This run uses the ASAP7 PDK with modified .lib files. The gates' delay, capacitance and power values were changed, so the results differ from those of the original ASAP7. The other PDK files (.lef, .gds, wire RC) are unchanged.

`config.mk`:
```
export PLATFORM = asap7
export DESIGN_NAME = disp_scan_ctrl_flat
export DESIGN_NICKNAME = d
export VERILOG_FILES = /design/src/rtl/disp_scan_ctrl_if.sv /design/src/rtl/disp_scan_ctrl.sv /design/src/flat_wrapper.sv
export SDC_FILE = /design/constraint.sdc
export NUM_CORES = 1
export LEC_CHECK = 0
export ABC_CLOCK_PERIOD_IN_PS = 171
export BC_NLDM_LIB_FILES = /design/modified/asap7sc7p5t_AO_RVT_FF_nldm_211120.lib /design/modified/asap7sc7p5t_INVBUF_RVT_FF_nldm_220122.lib /design/modified/asap7sc7p5t_OA_RVT_FF_nldm_211120.lib /design/modified/asap7sc7p5t_SIMPLE_RVT_FF_nldm_211120.lib /design/modified/asap7sc7p5t_SEQ_RVT_FF_nldm_220123.lib
export BUFFER_PORTS_ARGS = -buffer_cell BUFx3_ASAP7_75t_R
export CAP_MARGIN = 20
export CORE_MARGIN = 0.5
export CORE_UTILIZATION = 40
export CORNER = BC
export CTS_BUF_LIST = BUFx8_ASAP7_75t_R
export DETAILED_ROUTE_END_ITERATION = 12
export GPL_ROUTABILITY_DRIVEN = 0
export PLACE_DENSITY = 0.58
export SYNTH_ARGS = -nofsm -noshare
export SYNTH_HDL_FRONTEND = slang
export SYNTH_SLANG_ARGS = --single-unit
```
`constraint.sdc`:
```
# times in ps, capacitances in fF
create_clock -name clk -period 171 [get_ports clk]
set_input_delay 0 -clock clk [delete_from_list [all_inputs] [get_ports clk]]
set_output_delay 0 -clock clk [all_outputs]
set_load 1 [all_outputs]
```
`src/rtl/disp_scan_ctrl_if.sv`:
```
// disp_scan_ctrl_if
//   Bundles the mode/button inputs and the scan/edit outputs of the
//   seven-segment scan controller.
//   master : mode/button logic side (drives mode, alarm_mode, btn_next,
//            btn_exit; observes the scan outputs)
//   slave  : the scan controller itself
//   Signals:
//     mode[5:0]       current clock mode (3 = alarm)
//     alarm_mode      alarm value being set/displayed
//     btn_next        1-cycle pulse: enter edit / advance field
//     btn_exit        1-cycle pulse: leave edit
//     light[2:0]      digit index for the value selector
//     an[7:0]         active-low digit enables
//     edit_field[1:0] 0 none, 1 hour, 2 minute, 3 second
//     blank           segments dark for the current digit
//     frame_tick      1-cycle pulse when light wraps 7 -> 0
interface disp_scan_ctrl_if;
  logic [5:0] mode;
  logic       alarm_mode;
  logic       btn_next;
  logic       btn_exit;
  logic [2:0] light;
  logic [7:0] an;
  logic [1:0] edit_field;
  logic       blank;
  logic       frame_tick;

  modport master (
    output mode, alarm_mode, btn_next, btn_exit,
    input  light, an, edit_field, blank, frame_tick
  );

  modport slave (
    input  mode, alarm_mode, btn_next, btn_exit,
    output light, an, edit_field, blank, frame_tick
  );
endinterface

```
`src/rtl/disp_scan_ctrl.sv`:
```
// disp_scan_ctrl
//   Scan and edit-cursor controller for an 8-digit seven-segment display.
//   Steps the digit index every SCAN_DIV cycles, drives the matching
//   active-low digit enable, tracks the alarm field under edit and
//   produces a blank strobe (digits 6/7 always dark; edited pair flashes).
//   Optional feature macro: EDIT_BLINK_EN (when undefined, no blinking;
//   blank covers digits 6/7 only).
//   Ports:
//     clk  rising-edge system clock
//     rst  synchronous, active-high reset
//     bus  disp_scan_ctrl_if.slave (mode/buttons in, scan/edit outputs)
//   Parameters:
//     SCAN_DIV  clock cycles per lit digit (>= 2)
//     BLINK_DIV full scan frames per blink half-period (>= 1)
module disp_scan_ctrl #(
  parameter int SCAN_DIV  = 50000,
  parameter int BLINK_DIV = 64
) (
  input  logic             clk,
  input  logic             rst,
  disp_scan_ctrl_if.slave  bus
);

  localparam int DIV_W = $clog2(SCAN_DIV);
  localparam logic [DIV_W-1:0] DIV_LAST = DIV_W'(SCAN_DIV - 1);

  if (SCAN_DIV < 2) begin : g_bad_scan_div
    $error("SCAN_DIV must be at least 2");
  end
  if (BLINK_DIV < 1) begin : g_bad_blink_div
    $error("BLINK_DIV must be at least 1");
  end

  typedef enum logic [1:0] {
    IDLE   = 2'd0,
    EDIT_H = 2'd1,
    EDIT_M = 2'd2,
    EDIT_S = 2'd3
  } state_t;

  logic [DIV_W-1:0] div_cnt;
  logic [2:0]       light;
  logic [2:0]       light_nxt;
  logic [7:0]       an;
  logic             frame_tick;
  logic             step;
  logic             wrap;

  state_t           state;
  state_t           state_nxt;
  logic             enter;
  logic             in_alarm;
  logic [1:0]       field;
  logic             blink_on;
  logic             blank;

  assign step      = (div_cnt == DIV_LAST);
  assign wrap      = step && (light == 3'd7);
  assign light_nxt = light + 3'd1;
  assign in_alarm  = (bus.mode == 6'd3) && bus.alarm_mode;
  assign field     = state;

  // Prescaler and digit scan
  always_ff @(posedge clk) begin
    if (rst) begin
      div_cnt    <= '0;
      light      <= 3'd0;
      an         <= 8'hFE;
      frame_tick <= 1'b0;
    end else begin
      div_cnt    <= step ? '0 : div_cnt + DIV_W'(1);
      frame_tick <= wrap;
      if (step) begin
        light <= light_nxt;
        an    <= ~(8'b1 << light_nxt);
      end
    end
  end

  // Edit FSM state register
  always_ff @(posedge clk) begin
    if (rst) state <= IDLE;
    else     state <= state_nxt;
  end

  // Edit FSM next state; leaving alarm mode or btn_exit overrides btn_next
  always_comb begin
    state_nxt = state;
    enter     = 1'b0;
    if (!in_alarm || bus.btn_exit) begin
      state_nxt = IDLE;
    end else if (bus.btn_next) begin
      case (state)
        IDLE:    state_nxt = EDIT_H;
        EDIT_H:  state_nxt = EDIT_M;
        EDIT_M:  state_nxt = EDIT_S;
        default: state_nxt = IDLE;
      endcase
    end
    enter = (state_nxt != IDLE) && (state_nxt != state);
  end

`ifdef EDIT_BLINK_EN
  localparam int BLK_W = $clog2(BLINK_DIV + 1);
  localparam logic [BLK_W-1:0] BLK_LAST = BLK_W'(BLINK_DIV - 1);

  logic [BLK_W-1:0] blink_cnt;
  logic             blink_phase;

  // Blink counter; a fresh field entry restarts the lit half-period,
  // taking priority over a coincident frame wrap
  always_ff @(posedge clk) begin
    if (rst || enter) begin
      blink_cnt   <= '0;
      blink_phase <= 1'b0;
    end else if (wrap) begin
      if (blink_cnt == BLK_LAST) begin
        blink_cnt   <= '0;
        blink_phase <= ~blink_phase;
      end else begin
        blink_cnt <= blink_cnt + BLK_W'(1);
      end
    end
  end

  assign blink_on = blink_phase;
`else
  assign blink_on = 1'b0;
`endif

  // Digits 6/7 are unused and always dark; the edited pair (field-1)
  // occupies digits {2*(field-1), 2*(field-1)+1}, i.e. light[2:1] == field-1.
  always_comb begin
    blank = 1'b0;
    if (light[2:1] == 2'b11) begin
      blank = 1'b1;
    end else if (blink_on && (state != IDLE) && (light[2:1] == (field - 2'd1))) begin
      blank = 1'b1;
    end
  end

  assign bus.light      = light;
  assign bus.an         = an;
  assign bus.edit_field = field;
  assign bus.blank      = blank;
  assign bus.frame_tick = frame_tick;

endmodule

```
`src/flat_wrapper.sv`:
```
// flat-port wrapper written by rule: the top's interface ports become plain ports
module disp_scan_ctrl_flat 
#(
  parameter int SCAN_DIV  = 50000,
  parameter int BLINK_DIV = 64
)
  (clk, rst, bus_mode, bus_alarm_mode, bus_btn_next, bus_btn_exit, bus_light, bus_an, bus_edit_field, bus_blank, bus_frame_tick);
  disp_scan_ctrl_if bus_i ();
  input  logic clk;
  input  logic rst;
  input wire logic [$bits(bus_i.mode)-1:0] bus_mode;
  input wire logic [$bits(bus_i.alarm_mode)-1:0] bus_alarm_mode;
  input wire logic [$bits(bus_i.btn_next)-1:0] bus_btn_next;
  input wire logic [$bits(bus_i.btn_exit)-1:0] bus_btn_exit;
  output wire logic [$bits(bus_i.light)-1:0] bus_light;
  output wire logic [$bits(bus_i.an)-1:0] bus_an;
  output wire logic [$bits(bus_i.edit_field)-1:0] bus_edit_field;
  output wire logic [$bits(bus_i.blank)-1:0] bus_blank;
  output wire logic [$bits(bus_i.frame_tick)-1:0] bus_frame_tick;
  assign bus_i.mode = bus_mode;
  assign bus_i.alarm_mode = bus_alarm_mode;
  assign bus_i.btn_next = bus_btn_next;
  assign bus_i.btn_exit = bus_btn_exit;
  assign bus_light = bus_i.light;
  assign bus_an = bus_i.an;
  assign bus_edit_field = bus_i.edit_field;
  assign bus_blank = bus_i.blank;
  assign bus_frame_tick = bus_i.frame_tick;
  disp_scan_ctrl #(.SCAN_DIV(SCAN_DIV), .BLINK_DIV(BLINK_DIV)) u_core (.clk(clk), .rst(rst), .bus(bus_i));
endmodule
```
`asap7_excerpts/config.mk`:
```
# Excerpt of asap7/config.mk
# The design's config.mk overrides what is set with ?=.
export DONT_USE_CELLS          = *x1p*_ASAP7* *xp*_ASAP7*
export DONT_USE_CELLS          += SDF* ICG*
export MIN_ROUTING_LAYER       ?= M2
export MIN_CLK_ROUTING_LAYER   ?= M4
export MAX_ROUTING_LAYER       ?= M7
```
`asap7_excerpts/tech.lef`:
```
# Excerpt of asap7/lef/asap7_tech_1x_201209.lef
LAYER M2
  TYPE ROUTING ;
  DIRECTION HORIZONTAL ;
  WIDTH 0.018 ;
  PITCH 0.045 0.036 ;
END M2
LAYER M3
  TYPE ROUTING ;
  DIRECTION VERTICAL ;
  PITCH 0.036 ;
  WIDTH 0.018 ;
END M3
LAYER M4
  TYPE ROUTING ;
  DIRECTION HORIZONTAL ;
  PITCH 0.048 ;
  WIDTH 0.024 ;
END M4
LAYER M5
  TYPE ROUTING ;
  DIRECTION VERTICAL ;
  PITCH 0.048 ;
  WIDTH 0.024 ;
END M5
LAYER M6
  TYPE ROUTING ;
  DIRECTION HORIZONTAL ;
  PITCH 0.064 ;
  WIDTH 0.032 ;
END M6
LAYER M7
  TYPE ROUTING ;
  DIRECTION VERTICAL ;
  PITCH 0.064 ;
  WIDTH 0.032 ;
  TYPE ROUTING ;
  DIRECTION VERTICAL ;
END M7
# Excerpt of asap7/lef/asap7sc7p5t_28_R_1x_220121a.lef
SITE asap7sc7p5t
  CLASS CORE ;
  SIZE 0.054 BY 0.270 ;
END asap7sc7p5t
```
`asap7_excerpts/setRC.tcl`:
```
# Excerpt of asap7/setRC.tcl
# kohm/um and fF/um, for estimates until the routed wires are extracted.
set_layer_rc -layer M2 -resistance 4.62311E-02 -capacitance 1.84542E-01
set_layer_rc -layer M3 -resistance 3.63251E-02 -capacitance 1.53955E-01
set_layer_rc -layer M4 -resistance 2.03083E-02 -capacitance 1.89434E-01
set_layer_rc -layer M5 -resistance 1.93005E-02 -capacitance 1.71593E-01
set_layer_rc -layer M6 -resistance 1.18619E-02 -capacitance 1.76146E-01
set_layer_rc -layer M7 -resistance 1.25311E-02 -capacitance 1.47030E-01
set_wire_rc -signal -resistance 3.23151E-02 -capacitance 1.73323E-01
set_wire_rc -clock -resistance 5.13971E-02 -capacitance 1.44549E-01
```
`asap7_excerpts/modified/cells.lib`:
```
/* modified .lib (not the original values) */
/* Excerpt of the modified library that the flow read. It holds, for a selection of cell families,
   the type with the most total area after synthesis of run 1. It also covers part of the worst
   setup path after layout of run 1. Delay tables are given for some arcs of that path, cut to the
   rows and columns near its slews and loads. Further tables are examples, with their first few
   index points only. Units and nominal conditions, the same in each file, are given once. Other
   cells, attributes and tables are omitted. */
/* /design/modified/asap7sc7p5t_AO_RVT_FF_nldm_211120.lib (modified) */
library (asap7sc7p5t_AO_RVT_FF_nldm_211120) {
  delay_model : table_lookup;
  capacitive_load_unit (1,ff);
  leakage_power_unit : "1pW";
  time_unit : "1ps";
  voltage_unit : "1V";
  nom_voltage : 0.77;
  lu_table_template (delay_template_7x7_x1) {
    variable_1 : input_net_transition;
    variable_2 : total_output_net_capacitance;
  }
  cell (AO21x1_ASAP7_75t_R) {
    area : 0.08748;
    leakage_power () {
      value : 62.3315;
    }
    pin (Y) {
      direction : output;
      function : "(A1 * A2) + (B)";
      max_capacitance : 46.08;
    }
    pin (A1) {
      direction : input;
      capacitance : 0.75021;
      rise_capacitance : 0.75021;
      fall_capacitance : 0.740032;
    }
    pin (A2) {
      direction : input;
      capacitance : 0.767349;
      rise_capacitance : 0.767349;
      fall_capacitance : 0.767141;
    }
    pin (B) {
      direction : input;
      capacitance : 0.7677;
      rise_capacitance : 0.75845;
      fall_capacitance : 0.7677;
    }
  }
  cell (AOI211x1_ASAP7_75t_R) {
    area : 0.17496;
    pin (Y) {
      direction : output;
      function : "(!A1 * !B * !C) + (!A2 * !B * !C)";
      max_capacitance : 46.08;
      timing () {
        related_pin : "A2";
        timing_sense : negative_unate;
        timing_type : combinational;
        cell_rise (delay_template_7x7_x1) {
          index_1 ("5, 10, 20");
          index_2 ("0.72, 1.44");
          values ( \
            "5.57261, 7.23936", \
            "6.13022, 7.81402", \
            "6.91521, 8.76669" \
          );
        }
      }
    }
    pin (A1) {
      direction : input;
      capacitance : 1.10808;
      rise_capacitance : 1.09759;
      fall_capacitance : 1.10808;
    }
    pin (A2) {
      direction : input;
      capacitance : 1.20637;
      rise_capacitance : 1.18724;
      fall_capacitance : 1.20637;
    }
    pin (B) {
      direction : input;
      capacitance : 1.17984;
      rise_capacitance : 1.1601;
      fall_capacitance : 1.17984;
    }
    pin (C) {
      direction : input;
      capacitance : 1.28221;
      rise_capacitance : 1.28221;
      fall_capacitance : 1.28022;
    }
  }
}
/* /design/modified/asap7sc7p5t_INVBUF_RVT_FF_nldm_220122.lib (modified) */
library (asap7sc7p5t_INVBUF_RVT_FF_nldm_211120) {
  lu_table_template (delay_template_7x7_x1) {
    variable_1 : input_net_transition;
    variable_2 : total_output_net_capacitance;
  }
  cell (BUFx2_ASAP7_75t_R) {
    area : 0.0729;
    leakage_power () {
      value : 40.0102;
    }
    pin (Y) {
      direction : output;
      function : "A";
      max_capacitance : 92.16;
      timing () {
        related_pin : "A";
        timing_sense : positive_unate;
        timing_type : combinational;
        cell_rise (delay_template_7x7_x1) {
          index_1 ("5, 10");
          index_2 ("1.44, 2.88");
          values ( \
            "8.59811, 10.1477", \
            "9.63125, 11.1769" \
          );
        }
      }
    }
    pin (A) {
      direction : input;
      capacitance : 0.698221;
      rise_capacitance : 0.698221;
      fall_capacitance : 0.697814;
    }
  }
  cell (INVx1_ASAP7_75t_R) {
    area : 0.04374;
    leakage_power () {
      value : 20.222;
    }
    pin (Y) {
      direction : output;
      function : "!A";
      max_capacitance : 46.08;
      timing () {
        related_pin : "A";
        timing_sense : negative_unate;
        timing_type : combinational;
        cell_rise (delay_template_7x7_x1) {
          index_1 ("5, 10");
          index_2 ("0.72, 1.44");
          values ( \
            "4.16993, 5.75549", \
            "5.35659, 7.10565" \
          );
        }
      }
    }
    pin (A) {
      direction : input;
      capacitance : 0.64953;
      rise_capacitance : 0.649494;
      fall_capacitance : 0.64953;
    }
  }
}
/* /design/modified/asap7sc7p5t_OA_RVT_FF_nldm_211120.lib (modified) */
library (asap7sc7p5t_OA_RVT_FF_nldm_211120) {
  lu_table_template (delay_template_7x7_x1) {
    variable_1 : input_net_transition;
    variable_2 : total_output_net_capacitance;
  }
  cell (OAI21x1_ASAP7_75t_R) {
    area : 0.11664;
    leakage_power () {
      value : 43.9558;
    }
    pin (Y) {
      direction : output;
      function : "(!A1 * !A2) + (!B)";
      max_capacitance : 46.08;
      timing () {
        related_pin : "A1";
        timing_sense : negative_unate;
        timing_type : combinational;
        cell_rise (delay_template_7x7_x1) {
          index_1 ("5, 10");
          index_2 ("0.72, 1.44");
          values ( \
            "4.57446, 5.72402", \
            "5.47771, 6.60924" \
          );
        }
      }
    }
    pin (A1) {
      direction : input;
      capacitance : 1.61097;
      rise_capacitance : 1.61097;
      fall_capacitance : 1.5924;
    }
    pin (A2) {
      direction : input;
      capacitance : 1.4026;
      rise_capacitance : 1.40089;
      fall_capacitance : 1.4026;
    }
    pin (B) {
      direction : input;
      capacitance : 1.79256;
      rise_capacitance : 1.79175;
      fall_capacitance : 1.79256;
    }
  }
}
/* /design/modified/asap7sc7p5t_SIMPLE_RVT_FF_nldm_211120.lib (modified) */
library (asap7sc7p5t_SIMPLE_RVT_FF_nldm_250407) {
  lu_table_template (delay_template_7x7) {
    variable_1 : input_net_transition;
    variable_2 : total_output_net_capacitance;
  }
  power_lut_template (power_template_7x7) {
    variable_1 : input_transition_time;
    variable_2 : total_output_net_capacitance;
  }
  cell (AND3x1_ASAP7_75t_R) {
    area : 0.08748;
    cell_leakage_power : 42.5583;
    leakage_power () {
      value : 42.5583;
    }
    pin (Y) {
      direction : output;
      function : "(A * B * C)";
      max_capacitance : 46.08;
      timing () {
        related_pin : "A";
        timing_sense : positive_unate;
        timing_type : combinational;
        cell_rise (delay_template_7x7) {
          index_1 ("5, 10, 20");
          index_2 ("0.72, 1.44");
          values ( \
            "8.0172, 9.3202", \
            "8.65635, 9.9521", \
            "9.9233, 11.2258" \
          );
        }
      }
    }
    pin (A) {
      direction : input;
      capacitance : 0.607589;
      rise_capacitance : 0.606752;
      fall_capacitance : 0.607589;
    }
    pin (B) {
      direction : input;
      capacitance : 0.569576;
      rise_capacitance : 0.569576;
      fall_capacitance : 0.559187;
    }
    pin (C) {
      direction : input;
      capacitance : 0.600238;
      rise_capacitance : 0.600238;
      fall_capacitance : 0.589135;
    }
  }
  cell (NAND2x1_ASAP7_75t_R) {
    area : 0.08748;
    cell_leakage_power : 47.4648;
    leakage_power () {
      value : 47.4648;
    }
    pin (Y) {
      direction : output;
      function : "(!A) + (!B)";
      max_capacitance : 46.08;
      timing () {
        related_pin : "A";
        timing_sense : negative_unate;
        timing_type : combinational;
        cell_rise (delay_template_7x7) {
          index_1 ("5, 10");
          index_2 ("0.72, 1.44");
          values ( \
            "4.49787, 5.65918", \
            "5.44851, 6.61676" \
          );
        }
      }
      internal_power () {
        related_pin : "B";
        rise_power (power_template_7x7) {
          index_1 ("5, 10");
          index_2 ("0.72, 1.44");
          values ( \
            "0.248632, 0.271836", \
            "0.226767, 0.246899" \
          );
        }
      }
    }
    pin (A) {
      direction : input;
      capacitance : 0.949502;
      rise_capacitance : 0.949502;
      fall_capacitance : 0.919873;
    }
    pin (B) {
      direction : input;
      capacitance : 0.950884;
      rise_capacitance : 0.949467;
      fall_capacitance : 0.950884;
    }
  }
  cell (NOR2x1_ASAP7_75t_R) {
    area : 0.08748;
    cell_leakage_power : 26.6063;
    leakage_power () {
      value : 26.6063;
    }
    pin (Y) {
      direction : output;
      function : "(!A * !B)";
      max_capacitance : 46.08;
      timing () {
        related_pin : "A";
        timing_sense : negative_unate;
        timing_type : combinational;
        cell_rise (delay_template_7x7) {
          index_1 ("5, 10, 20");
          index_2 ("0.72, 1.44");
          values ( \
            "5.21697, 6.66946", \
            "6.15405, 7.6529", \
            "7.36131, 9.14835" \
          );
        }
      }
    }
    pin (A) {
      direction : input;
      capacitance : 1.07855;
      rise_capacitance : 1.04222;
      fall_capacitance : 1.07855;
    }
    pin (B) {
      direction : input;
      capacitance : 1.09315;
      rise_capacitance : 1.09315;
      fall_capacitance : 1.09121;
    }
  }
  cell (OR3x1_ASAP7_75t_R) {
    area : 0.08748;
    cell_leakage_power : 32.0349;
    leakage_power () {
      value : 32.0349;
    }
    pin (Y) {
      direction : output;
      function : "(A) + (B) + (C)";
      max_capacitance : 46.08;
      internal_power () {
        related_pin : "C";
        rise_power (power_template_7x7) {
          index_1 ("5, 10, 20");
          index_2 ("0.72, 1.44, 2.88");
          values ( \
            "0.29133, 0.300864, 0.308688", \
            "0.284077, 0.291658, 0.300638", \
            "0.277274, 0.284053, 0.292409" \
          );
        }
      }
    }
    pin (A) {
      direction : input;
      capacitance : 0.653695;
      rise_capacitance : 0.653695;
      fall_capacitance : 0.652467;
    }
    pin (B) {
      direction : input;
      capacitance : 0.613187;
      rise_capacitance : 0.60146;
      fall_capacitance : 0.613187;
    }
    pin (C) {
      direction : input;
      capacitance : 0.646268;
      rise_capacitance : 0.633163;
      fall_capacitance : 0.646268;
    }
  }
  cell (OR3x2_ASAP7_75t_R) {
    area : 0.10206;
    pin (Y) {
      direction : output;
      function : "(A) + (B) + (C)";
      max_capacitance : 92.16;
      timing () {
        related_pin : "A";
        timing_sense : positive_unate;
        timing_type : combinational;
        cell_fall (delay_template_7x7) {
          index_1 ("20, 40, 80");
          index_2 ("1.44, 2.88");
          values ( \
            "23.0538, 25.5524", \
            "27.7655, 30.3116", \
            "34.6412, 37.223" \
          );
        }
      }
    }
    pin (A) {
      direction : input;
      capacitance : 0.654571;
      rise_capacitance : 0.654571;
      fall_capacitance : 0.653536;
    }
    pin (B) {
      direction : input;
      capacitance : 0.613134;
      rise_capacitance : 0.601292;
      fall_capacitance : 0.613134;
    }
    pin (C) {
      direction : input;
      capacitance : 0.643408;
      rise_capacitance : 0.630368;
      fall_capacitance : 0.643408;
    }
  }
  cell (OR3x4_ASAP7_75t_R) {
    area : 0.13122;
    pin (Y) {
      direction : output;
      function : "(A) + (B) + (C)";
      max_capacitance : 184.32;
      timing () {
        related_pin : "C";
        timing_sense : positive_unate;
        timing_type : combinational;
        cell_fall (delay_template_7x7) {
          index_1 ("20, 40");
          index_2 ("2.88, 5.76, 11.52");
          values ( \
            "31.6381, 34.5499, 39.2257", \
            "34.4877, 37.3919, 42.0628" \
          );
        }
      }
    }
    pin (A) {
      direction : input;
      capacitance : 0.654447;
      rise_capacitance : 0.654447;
      fall_capacitance : 0.653535;
    }
    pin (B) {
      direction : input;
      capacitance : 0.61331;
      rise_capacitance : 0.601332;
      fall_capacitance : 0.61331;
    }
    pin (C) {
      direction : input;
      capacitance : 0.642274;
      rise_capacitance : 0.629665;
      fall_capacitance : 0.642274;
    }
  }
  cell (XOR2x2_ASAP7_75t_R) {
    area : 0.16038;
    cell_leakage_power : 55.202;
    leakage_power () {
      value : 55.202;
    }
    pin (Y) {
      direction : output;
      function : "(A * !B) + (!A * B)";
      max_capacitance : 92.16;
      timing () {
        related_pin : "A";
        timing_sense : non_unate;
        timing_type : combinational;
        cell_rise (delay_template_7x7) {
          index_1 ("5, 10, 20");
          index_2 ("1.44, 2.88, 5.76");
          values ( \
            "12.6743, 14.0928, 16.5074", \
            "13.4794, 14.9001, 17.3143", \
            "14.8795, 16.3015, 18.7172" \
          );
        }
      }
    }
    pin (A) {
      direction : input;
      capacitance : 1.05558;
      rise_capacitance : 0.973842;
      fall_capacitance : 1.05558;
    }
    pin (B) {
      direction : input;
      capacitance : 1.14664;
      rise_capacitance : 1.14664;
      fall_capacitance : 1.13971;
    }
  }
}
/* /design/modified/asap7sc7p5t_SEQ_RVT_FF_nldm_220123.lib (modified) */
library (asap7sc7p5t_SEQ_RVT_FF_nldm_220123) {
  lu_table_template (delay_template_7x7) {
    variable_1 : input_net_transition;
    variable_2 : total_output_net_capacitance;
  }
  power_lut_template (passive_power_template_7x1) {
    variable_1 : input_transition_time;
  }
  cell (DFFHQNx1_ASAP7_75t_R) {
    area : 0.2916;
    leakage_power () {
      value : 55.7583;
    }
    pin (QN) {
      direction : output;
      function : "IQN";
      max_capacitance : 46.08;
      timing () {
        related_pin : "CLK";
        timing_sense : non_unate;
        timing_type : rising_edge;
        cell_fall (delay_template_7x7) {
          index_1 ("5, 10");
          index_2 ("2.88, 5.76, 11.52");
          values ( \
            "25.355, 30.7596, 39.7739", \
            "26.2879, 31.6919, 40.6973" \
          );
        }
      }
    }
    pin (CLK) {
      direction : input;
      capacitance : 0.621192;
      rise_capacitance : 0.615764;
      fall_capacitance : 0.621192;
      internal_power () {
        when : "(!D * !QN)";
        fall_power (passive_power_template_7x1) {
          index_1 ("5, 10");
          values ( \
            "0.948919, 0.94126" \
          );
        }
      }
    }
    pin (D) {
      direction : input;
      capacitance : 0.739406;
      rise_capacitance : 0.739406;
      fall_capacitance : 0.736915;
    }
    ff (IQN,IQNN) {
      clocked_on : "CLK";
      next_state : "!D";
    }
  }
}
```
Results with the modified .lib:
# ---- The excerpt's cells in the synthesized netlist of run 1
# cell n area_um2
set synth_cells_by_type {}
lappend synth_cells_by_type {DFFHQNx1 30 8.748}
lappend synth_cells_by_type {NAND2x1 17 1.487}
lappend synth_cells_by_type {OR3x1 13 1.137}
lappend synth_cells_by_type {OAI21x1 9 1.050}
lappend synth_cells_by_type {INVx1 21 0.919}
lappend synth_cells_by_type {XOR2x2 5 0.802}
lappend synth_cells_by_type {AND3x1 8 0.700}
lappend synth_cells_by_type {BUFx2 6 0.437}
lappend synth_cells_by_type {NOR2x1 5 0.437}
lappend synth_cells_by_type {AO21x1 2 0.175}
lappend synth_cells_by_type {AOI211x1 1 0.175}
lappend synth_cells_by_type {OR3x4 1 0.131}
lappend synth_cells_by_type {OR3x2 1 0.102}
lappend synth_cells_by_type {{types not in the excerpt (12)} 44 4.680}
lappend synth_cells_by_type {{all cells} 163 20.981}

# ---- Worst setup path after layout of run 1, arc by arc
# Extracted parasitics: loads include the wires, and delays are computed at the effective capacitance, not at the whole load.
dict set report layout_path_start {
  kind {register -> register}
  launch_clock_arrival_ps 23.5
}
# cell pins edges wire_delay_in_ps in_slew_ps load_fF cell_delay_ps out_arrival_ps
set layout_arcs {}
lappend layout_arcs {DFFHQNx1 {CLK -> QN} {rise -> fall} 0.0 7.4 4.74 29.1 52.6}
lappend layout_arcs {OR3x2 {A -> Y} {fall -> fall} 0.3 21.7 1.53 23.6 76.4}
lappend layout_arcs {OR5x2 {D -> Y} {fall -> fall} 0.1 8.9 10.01 46.8 123.3}
lappend layout_arcs {OR3x4 {C -> Y} {fall -> fall} 1.3 33.9 1.90 32.6 157.2}
lappend layout_arcs {AOI211x1 {A2 -> Y} {fall -> rise} 0.1 10.8 0.76 6.3 163.6}
lappend layout_arcs {BUFx2 {A -> Y} {rise -> rise} 0.1 9.3 0.78 8.8 172.5}
dict set report layout_capture {
  arrival_time_ps 172.5
  t_required_ps 188.8
  path_slack_ps 16.3
}

Results with the modified .lib:
==> impl_metrics.csv, run 1 <==
group,metric,value,unit
floorplanning,core_box_area,50.42,sq um
floorplanning,fp.dieArea,67.93,sq um
power,total_power_of_the_final_layout,691.5,uW
setup_path,critical_path.top_delay_family,"simple AND/OR/NAND/NOR gates",
clock_tree,clk_pin_slew_worst_paths,8,ps
global_route,via_count_of_the_first_global_routing_pass,1418,
yosys,synth-main-ff-cell,"DFFHQNx1_ASAP7_75t_R",
clock_tree,cts_tree,"done",
detailed_routing,post_drt_wl_per_cell,1.390,microns
status,run_status,"finished, final reports clean",
yosys,synth.distinct_cells,25,
setup_path,r2r-end,"u_core.bus.light[1]",
setup_path,ff2ff_setup_slack,16,ps
sta,post-route-period-util,0.9048,
floorplanning,initial_utilization,0.4161,
finish,layout.filler_cells,284,
sta,worst_clock_skew,1.144,ps
finish,final_common_cell,"DFFHQNx1_ASAP7_75t_R",
sta,final_max_slew_viol_count,0,
clock_tree,cts_setup_buffers,0,
sta,final-hold-violation-count,0,
clock_tree,max-clock-path-buffers,2,
detailed_routing,wirelength_m2,143,microns
clock_tree,cts-buffers-inserted,5,
detailed_routing,drc_errors,0,
placed_design,io_buffers,25,
detailed_routing,route.m4.wl,26,microns
clock_tree,cts_resized,0,
floorplanning,ioPinCount,26,
finish,final-seq-area,8.748,sq um
power,static-leakage-power,7.850,nW
global_route,grt_usage,0.07051,
placed_design,post-dp-hpwl,257,microns
yosys,synth_top_cell_area_share,0.4170,
setup_path,timing.critical_path.cells,"OR3x2 -> OR5x2 -> OR3x4 -> AOI211x1 -> BUFx2",
finish,layout_cell_share_with_drive_strength_beyond_1,0.3668,
hold_path,hold_start,"bus_mode[0]",
setup_path,worst_path_max_delay_cell,"OR5x2_ASAP7_75t_R",
setup_path,worst_ep_required_time,189,ps
yosys,postSynthNetCount,174,
sta,final-setup-viol-count,0,
yosys,part_of_the_yosys_area_used_for_sequential_elements,0.4170,
power,power.density,26680,mW/mm^2
setup_path,path_class,"register to register",
clock_tree,insertion_delay,24,ps
sta,worst_slew_pin_slew,66.49,ps
yosys,synth_largest_area_cell,"DFFHQNx1_ASAP7_75t_R",
detailed_routing,drt_first_iter_violations,39,
power,ir_drop,7.163,mV
yosys,synthesis.area,20.98,sq um
yosys,ys_warn_count,1,
setup_path,reg2reg_depth,5,
sta,worst_slew_margin_rel,0.7922,
setup_path,regToRegStartpoint,"u_core.div_cnt[0]",
yosys,netlist_instances,163,
detailed_routing,routed_wirelength,349,microns
global_route,globalRouteOverflowTotal,0,
clock_tree,cts_root_buffer,"BUFx8_ASAP7_75t_R",
yosys,asyncSetResetFlopFracSynth,0,
detailed_routing,detailroute.wirelength.m3,168,microns
hold_path,hold_path_class,"input port to register",
finish,n_antenna_cell,0,
sta,setup-tns-final,0,ps
floorplanning,die_height,8.242,microns
detailed_routing,post_drt_via_cell_ratio,5.884,
finish,finish.net_count,209,
yosys,synth_area_leaders,"DFFHQNx1_ASAP7_75t_R (42%), NAND2x1_ASAP7_75t_R (7.1%), OR3x1_ASAP7_75t_R (5.4%)",
sta,finalWorstPathRequiredPeriod,154.7,ps
sta,grt_setup_unrepaired,"no",
global_route,grt_first_pass_wirelength,603,microns
setup_path,cp-start-kind,"register",
setup_path,cp-end-kind,"register",
yosys,mean_cell_area_of_the_mapped_netlist,0.1287,sq um
detailed_routing,vias,1477,
setup_path,timing.critical_path.buf_inv,1,
setup_path,critical_path.max_stage_delay,47,ps
hold_path,whs_endpoint,"u_core.bus.edit_field[0]",
detailed_routing,drtPass1Iterations,3,
setup_path,cp_data_arrival_time,173,ps
finish,final_cell_mix,"DFFHQNx1_ASAP7_75t_R (30), BUFx3_ASAP7_75t_R (28), INVx1_ASAP7_75t_R (22)",
run,timing.max_cap.violations,0,
setup_path,critical_path_peak_fanout,13,
clock_tree,ctsHoldBuffers,7,
global_route,grt_start_max_net_pins,15,
finish,fin_util,0.5142,
sta,worst_slack,16.27,ps
floorplanning,num_rows,26,
clock_tree,cts_num_sinks,30,
yosys,synth-seq-cells,30,
detailed_routing,antenna_violating_nets_post_route,0,
finish,multi_input_area,10.73,sq um
clock_tree,cts.htree.levels,2,
sta,maxClockFrequency,6463,MHz
hold_path,hold-path-cell-count,4,
finish,areaGrowthSynthToFinish,23.56,%
floorplanning,fp.dieW,8.242,microns
placed_design,place_ws,18.29,ps
## stage by stage
| stage | instances | hold WS, ps | instance area (sq um) |
|---|---|---|---|
| floorplan | 163 | 5.378 | 20.98 |
| global route | 251 | 2.765 | 25.92 |
| finish | 251 | 2.221 | 25.92 |
| detailed placement | 236 | 8.859 | 24.36 |
| global placement | 236 | 8.740 | 24.36 |
| CTS | 251 | 1.934 | 25.92 |
## synthesized netlist by cell type, types with 5 or more instances
cell type	n
OR2x2_ASAP7_75t_R	6
OR5x1_ASAP7_75t_R	8
NAND2x1_ASAP7_75t_R	17
BUFx2_ASAP7_75t_R	6
DFFHQNx1_ASAP7_75t_R	30
NOR2x1_ASAP7_75t_R	5
OR4x1_ASAP7_75t_R	5
AND2x2_ASAP7_75t_R	5
XOR2x2_ASAP7_75t_R	5
AND3x1_ASAP7_75t_R	8
OAI21x1_ASAP7_75t_R	9
OR3x1_ASAP7_75t_R	13
INVx1_ASAP7_75t_R	21
OA21x2_ASAP7_75t_R	8
## cell type report
type | instances | area share
Multi-Input combinational cell | 105 | 0.4139
Sequential cell | 30 | 0.3375
Timing Repair Buffer | 35 | 0.1142
Tap cell | 52 | 0.05849
Inverter | 21 | 0.03543
Clock buffer | 5 | 0.03375
Clock inverter | 3 | 0.006749
## per-layer routing
metal / vias to the layer above / part of all wire / track usage
M5: 0 / 0.029 / 0.03161
M1: 631 / - / -
M2: 782 / 0.41 / 0.1509
M3: 47 / 0.48 / 0.1361
M7: - / 0 / 0
M4: 17 / 0.074 / 0.02586
M6: 0 / 0 / 0
## power by group
part	total, mW	leakage, nW	internal (mW)	switching, mW
logic	0.0285	5.72	0.0179	0.0106
registers	0.355	1.72	0.351	0.00326
clock network	0.309	0.411	0.198	0.111
## state kept, by name, summed over array words and instances (netlist names)
| name | count |
|---|---|
| u_core.bus.an | 8 |
| u_core.bus.edit_field | 2 |
| u_core.bus.light | 3 |
| u_core.bus.frame_tick | 1 |
| u_core.div_cnt | 16 |
## cells by family after synthesis
kind of cell           Yosys count  synth area share
AND/OR/NAND/NOR                 75            0.3398
flip-flops                      30            0.4170
buffers and inverters           28           0.07158
AO/OA/AOI/OAI                   25            0.1334
XOR/XNOR                         5           0.03822
## worst min-delay path: stages
cell                 delay, ps
BUFx3_ASAP7_75t_R            6
NAND2x1_ASAP7_75t_R          3
OR5x1_ASAP7_75t_R           15
NOR2x1_ASAP7_75t_R           7
## worst max path at each step
stage	from	to	cells past startpoint	slack, ps
4_1_cts	u_core.div_cnt[0]	u_core.bus.light[1]	5	17
3_3_place_gp	u_core.div_cnt[0]	u_core.bus.light[0]	4	20
6_report	u_core.div_cnt[0]	u_core.bus.light[1]	5	16
3_5_place_dp	u_core.div_cnt[0]	u_core.bus.light[0]	4	18
5_1_grt	u_core.div_cnt[0]	u_core.bus.light[1]	5	14
2_1_floorplan	u_core.div_cnt[0]	u_core.bus.light[2]	5	20
No activity file was read; power rests on OpenSTA's default activity.
==> inputs of run 2 (changes only) <==
Settings changed: BUFFER_PORTS_ARGS -buffer_cell BUFx3_ASAP7_75t_R to default, CORE_ASPECT_RATIO from default to 2, DONT_BUFFER_PORTS from default to 1, PLACE_DENSITY 0.58 to 0.54.
Results with the modified .lib:
==> run 2 against run 1 <==
- sequential power hardly changed
- global-route usage grew 0.34 points
- combinational power shrank 35%
- total power decreased by 1.2%
- register-to-register slack is essentially flat
- sequential cell count unchanged
- final cell count unchanged
- utilization fell by 2.9 points
- fmax shrank 0.84%
- largest cell class unchanged
==> impl_metrics.csv, run 2 (synthesis results as in run 1) <==
group,metric,value,unit
status,run_status,"finished, final reports clean",
finish,finish.net_count,187,
detailed_routing,drtPass1Iterations,2,
detailed_routing,post_drt_wl_per_cell,1.514,microns
detailed_routing,post_drt_via_cell_ratio,5.677,
finish,n_antenna_cell,0,
placed_design,post-dp-hpwl,287.4,microns
global_route,grt_usage,0.07387,
sta,final-hold-violation-count,0,
setup_path,critical_path.top_delay_family,"simple AND/OR/NAND/NOR gates",
setup_path,ff2ff_setup_slack,15,ps
finish,max_flop_register,"u_core.div_cnt",
setup_path,path_class,"register to register",
finish,reg_top3,"u_core.div_cnt: 16 flops, u_core.bus.an: 8 flops, u_core.bus.light: 3 flops",
clock_tree,cts_tree,"done",
floorplanning,num_rows,37,
finish,finish.cell_count_without_fillers,251,
sta,worst_slew_margin_rel,0.7845,
setup_path,regToRegStartpoint,"u_core.div_cnt[0]",
clock_tree,max-clock-path-buffers,2,
clock_tree,cts-buffers-inserted,5,
clock_tree,ctsHoldBuffers,10,
placed_design,io_buffers,0,
power,static-leakage-power,6.790,nW
floorplanning,ioPinCount,26,
clock_tree,cts_resized,0,
global_route,grt_start_max_net_pins,15,
detailed_routing,vias,1425,
clock_tree,cts.htree.levels,2,
setup_path,cp-end-kind,"register",
finish,final_cell_mix,"DFFHQNx1_ASAP7_75t_R (30), INVx1_ASAP7_75t_R (22), NAND2x1_ASAP7_75t_R (17)",
clock_tree,clk_pin_slew_worst_paths,8,ps
sta,grt_setup_unrepaired,"no",
sta,final_max_slew_viol_count,0,
setup_path,cp-start-kind,"register",
detailed_routing,antenna_violating_nets_post_route,0,
finish,final_common_cell,"DFFHQNx1_ASAP7_75t_R",
clock_tree,insertion_delay,24,ps
sta,worst_slew_pin_slew,68.96,ps
global_route,globalRouteOverflowTotal,0,
setup_path,critical_path_peak_fanout,13,
sta,maxClockFrequency,6409,MHz
floorplanning,fp.dieW,6.121,microns
floorplanning,die_height,11.24,microns
setup_path,critical_path.max_stage_delay,48,ps
setup_path,timing.critical_path.cells,"OR3x2 -> OR5x2 -> OR3x4 -> AOI211x1 -> BUFx2",
clock_tree,cts_setup_buffers,0,
detailed_routing,routed_wirelength,380,microns
global_route,via_count_of_the_first_global_routing_pass,1488,
setup_path,reg2reg_depth,5,
clock_tree,cts_root_buffer,"BUFx8_ASAP7_75t_R",
setup_path,worst_path_max_delay_cell,"OR5x2_ASAP7_75t_R",
sta,setup-tns-final,0,ps
power,power.density,27790,mW/mm^2
setup_path,worst_ep_required_time,189,ps
setup_path,timing.critical_path.buf_inv,1,
sta,final-setup-viol-count,0,
power,ir_drop,13.16,mV
setup_path,r2r-end,"u_core.bus.light[1]",
global_route,grt_first_pass_wirelength,620,microns
sta,post-route-period-util,0.9125,
hold_path,hold_path_class,"input port to register",
hold_path,hold_start,"rst",
finish,flip_flop_count_of_the_largest_register_all_copies_and_words_added,16,
sta,finalWorstPathRequiredPeriod,156.0,ps
sta,worst_clock_skew,1.461,ps
finish,areaGrowthSynthToFinish,17.23,%
floorplanning,fp.dieArea,68.81,sq um
detailed_routing,drc_errors,0,
finish,layout_cell_share_with_drive_strength_beyond_1,0.2881,
clock_tree,cts_num_sinks,30,
finish,layout.filler_cells,266,
run,timing.max_cap.violations,0,
hold_path,hold-path-cell-count,4,
detailed_routing,drt_first_iter_violations,16,
placed_design,cell_count_after_placement,233,
setup_path,cp_data_arrival_time,174,ps
floorplanning,initial_utilization,0.4138,
hold_path,whs_endpoint,"u_core.bus.light[1]",
floorplanning,core_box_area,50.71,sq um
-- run 2: cell type report --
class,instances,area [sq um],area share
multi-input combinational,105,10.73,0.4363
clock buffer,5,0.8748,0.03557
sequential,30,8.748,0.3557
tap,74,2.158,0.08773
inverter,21,0.9185,0.03734
timing repair buffer,13,0.9914,0.04031
clock inverter,3,0.1750,0.007113
-- run 2: tightest hold or removal path, stage by stage --
cell                  delay, ps
BUFx2_ASAP7_75t_R             7
BUFx2_ASAP7_75t_R            11
AOI211x1_ASAP7_75t_R          4
BUFx2_ASAP7_75t_R             8
-- run 2: power breakdown --
group          switching (mW)  total [mW]  internal [mW]  leakage, nW
sequential            0.00343       0.355          0.351         1.72
combinational         0.00884      0.0186        0.00975         4.66
clock                   0.112       0.310          0.198        0.411
-- run 2: how the worst max path moves through the flow --
stage,from,end,slack (ps),cells past startpoint
2_1_floorplan,u_core.div_cnt[0],u_core.bus.light[2],20,5
4_1_cts,u_core.div_cnt[0],u_core.bus.light[1],16,5
6_report,u_core.div_cnt[0],u_core.bus.light[1],15,5
5_1_grt,u_core.div_cnt[0],u_core.bus.light[1],12,5
3_3_place_gp,u_core.div_cnt[0],u_core.bus.light[0],21,4
3_5_place_dp,u_core.div_cnt[0],u_core.bus.light[0],18,4
-- run 2: layer usage --
| layer | share of wire | wire length [microns] | global-route usage | vias to the layer above |
|---|---|---|---|---|
| M1 | - | - | - | 587 |
| M2 | 0.30 | 115 | 0.1195 | 753 |
| M3 | 0.59 | 225 | 0.1774 | 58 |
| M4 | 0.055 | 21 | 0.02189 | 27 |
| M5 | 0.047 | 18 | 0.03295 | 0 |
| M6 | 0 | 0 | 0 | 0 |
| M7 | 0 | 0 | 0 | - |
-- run 2: per-stage QoR --
stage                     hold slack (ps)  setup slack [ps]  power, mW    util  cell area, sq um
after floorplan                     5.378             19.97     0.3773       -             20.98
after global placement             -1.869             20.85     0.3755  0.4500             22.82
final                               1.417             14.96     0.6834  0.4850             24.60
after detailed placement           -1.613             18.39     0.3759  0.4500             22.82
after global routing                1.563             12.35     0.6965  0.4850             24.60
after CTS                           1.020             16.17     0.6883  0.4850             24.60
==> inputs of run 3 (changes only) <==
Settings changed: BUFFER_PORTS_ARGS from default to -buffer_cell BUFx3_ASAP7_75t_R, DONT_BUFFER_PORTS 1 to default, PLACE_DENSITY 0.54 to 0.58.
Results with the modified .lib:
==> run 3 against run 2 <==
- critical path depth unchanged
- fmax down 0.61%
- register-to-register slack about the same
- worst setup slack worse by 0.96 ps
- count of clock-buffer cells in the layout unchanged
- final cell count up 8.4%
==> impl_metrics.csv, run 3 (synthesis results as in run 1) <==
group,metric,value,unit
global_route,grt_usage,0.07578,
detailed_routing,post_drt_via_cell_ratio,5.434,
detailed_routing,post_drt_wl_per_cell,1.404,microns
clock_tree,cts_resized,0,
global_route,grt_start_max_net_pins,15,
placed_design,io_buffers,25,
sta,worst_slew_margin_rel,0.7934,
detailed_routing,drc_errors,0,
power,ir_drop,14.16,mV
sta,post-route-period-util,0.9181,
floorplanning,fp.dieArea,68.81,sq um
sta,final_max_slew_viol_count,0,
floorplanning,core_box_area,50.71,sq um
hold_path,hold_path_class,"input port to register",
floorplanning,initial_utilization,0.4138,
sta,final-setup-viol-count,0,
setup_path,cp_data_arrival_time,175,ps
sta,hold_slack,1.674,ps
detailed_routing,drt_first_iter_violations,25,
finish,flip_flop_count_of_the_largest_register_all_copies_and_words_added,16,
global_route,globalRouteOverflowTotal,0,
detailed_routing,drtPass1Iterations,2,
finish,final_cell_mix,"DFFHQNx1_ASAP7_75t_R (30), BUFx3_ASAP7_75t_R (28), INVx1_ASAP7_75t_R (21)",
run,timing.max_cap.violations,0,
finish,finish.cell_count_without_fillers,272,
sta,grt_setup_unrepaired,"no",
finish,fin_util,0.5233,
sta,worst_clock_skew,1.385,ps
floorplanning,ioPinCount,26,
clock_tree,cts_setup_buffers,0,
setup_path,setup.worst_path.start,"u_core.div_cnt[0]",
detailed_routing,routed_wirelength,382,microns
power,static-leakage-power,7.850,nW
setup_path,cp-end-kind,"register",
finish,reg_top3,"u_core.div_cnt: 16 flops, u_core.bus.an: 8 flops, u_core.bus.light: 3 flops",
sta,maxClockFrequency,6370,MHz
detailed_routing,vias,1478,
status,run_status,"finished, final reports clean",
floorplanning,num_rows,37,
detailed_routing,antenna_violating_nets_post_route,0,
clock_tree,insertion_delay,24,ps
clock_tree,cts.htree.levels,2,
finish,layout_cell_share_with_drive_strength_beyond_1,0.3687,
sta,worst_slew_pin_slew,66.11,ps
global_route,via_count_of_the_first_global_routing_pass,1544,
setup_path,regToRegStartpoint,"u_core.div_cnt[0]",
clock_tree,clk_pin_slew_worst_paths,8,ps
global_route,grt_first_pass_wirelength,651,microns
placed_design,cell_count_after_placement,258,
power,power.density,26110,mW/mm^2
setup_path,r2r-end,"u_core.bus.light[1]",
setup_path,path_class,"register to register",
power,total_power_of_the_final_layout,692.8,uW
finish,areaGrowthSynthToFinish,26.47,%
placed_design,post-dp-hpwl,294.7,microns
finish,finish.net_count,209,
sta,setup-tns-final,0,ps
setup_path,ff2ff_setup_slack,14,ps
sta,final-hold-violation-count,0,
finish,max_flop_register,"u_core.div_cnt",
clock_tree,cts_root_buffer,"BUFx8_ASAP7_75t_R",
floorplanning,die_height,11.24,microns
clock_tree,max-clock-path-buffers,2,
clock_tree,cts_num_sinks,30,
setup_path,worst_ep_required_time,189,ps
clock_tree,ctsHoldBuffers,7,
setup_path,reg2reg_depth,5,
setup_path,crit_end,"u_core.bus.light[1]",
setup_path,cp-start-kind,"register",
finish,n_antenna_cell,0,
clock_tree,cts_tree,"done",
finish,final_common_cell,"DFFHQNx1_ASAP7_75t_R",
floorplanning,fp.dieW,6.121,microns
setup_path,critical_path_peak_fanout,13,
sta,finalWorstPathRequiredPeriod,157.0,ps
clock_tree,cts-buffers-inserted,5,
hold_path,hold_start,"bus_alarm_mode",
[run 3: layer usage]
metal  part of all wire  wire, microns  global-route usage  up-vias
M1                    -              -                   -      630
M2                 0.31            120              0.1251      770
M3                 0.58            222              0.1828       63
M4                0.065             25             0.01996       15
M5                0.034             13             0.03234        0
M6                    0              0                   0        0
M7                    0              0                   0        -
[run 3: power breakdown]
| group | leakage [nW] | internal (mW) | total, mW | switching [mW] |
|---|---|---|---|---|
| clock network | 0.411 | 0.198 | 0.310 | 0.112 |
| logic | 5.72 | 0.0178 | 0.0284 | 0.0106 |
| registers | 1.72 | 0.351 | 0.354 | 0.00340 |
| total | 7.85 | 0.567 | 0.693 | 0.126 |
[run 3: worst min-delay path by stage]
stage | to | slack [ps] | cells after the start
floorplan | u_core.bus.edit_field[1] | 5 | 2
global placement | u_core.bus.light[1] | 10 | 2
detailed placement | u_core.bus.light[1] | 9 | 2
CTS | u_core.bus.edit_field[0] | 2 | 4
global route | u_core.bus.edit_field[0] | 2 | 4
finish | u_core.bus.edit_field[0] | 2 | 4
[run 3: area by class of cell]
cell class / count / area [sq um]
Timing Repair Buffer: 35 / 2.960
Multi-Input combinational cell: 105 / 10.73
Clock buffer: 5 / 0.8748
Fill cell: 289 / 24.17
Sequential cell: 30 / 8.748
Tap cell: 74 / 2.158
Inverter: 21 / 0.9185
Clock inverter: 2 / 0.1458
[run 3: metrics by stage]
stage / instance area, sq um / worst slack (ps)
after global placement: 25.00 / 20.13
after floorplan: 20.98 / 19.97
after CTS: 26.54 / 15.14
after detailed placement: 25.00 / 16.94
after global routing: 26.54 / 11.28
final: 26.54 / 14.01
[run 3: worst max-delay path, cell delays in order (launching register included)]
cell                  delay, ps
DFFHQNx1_ASAP7_75t_R         29
OR3x2_ASAP7_75t_R            24
OR5x2_ASAP7_75t_R            47
OR3x4_ASAP7_75t_R            33
AOI211x1_ASAP7_75t_R          6
BUFx2_ASAP7_75t_R             9
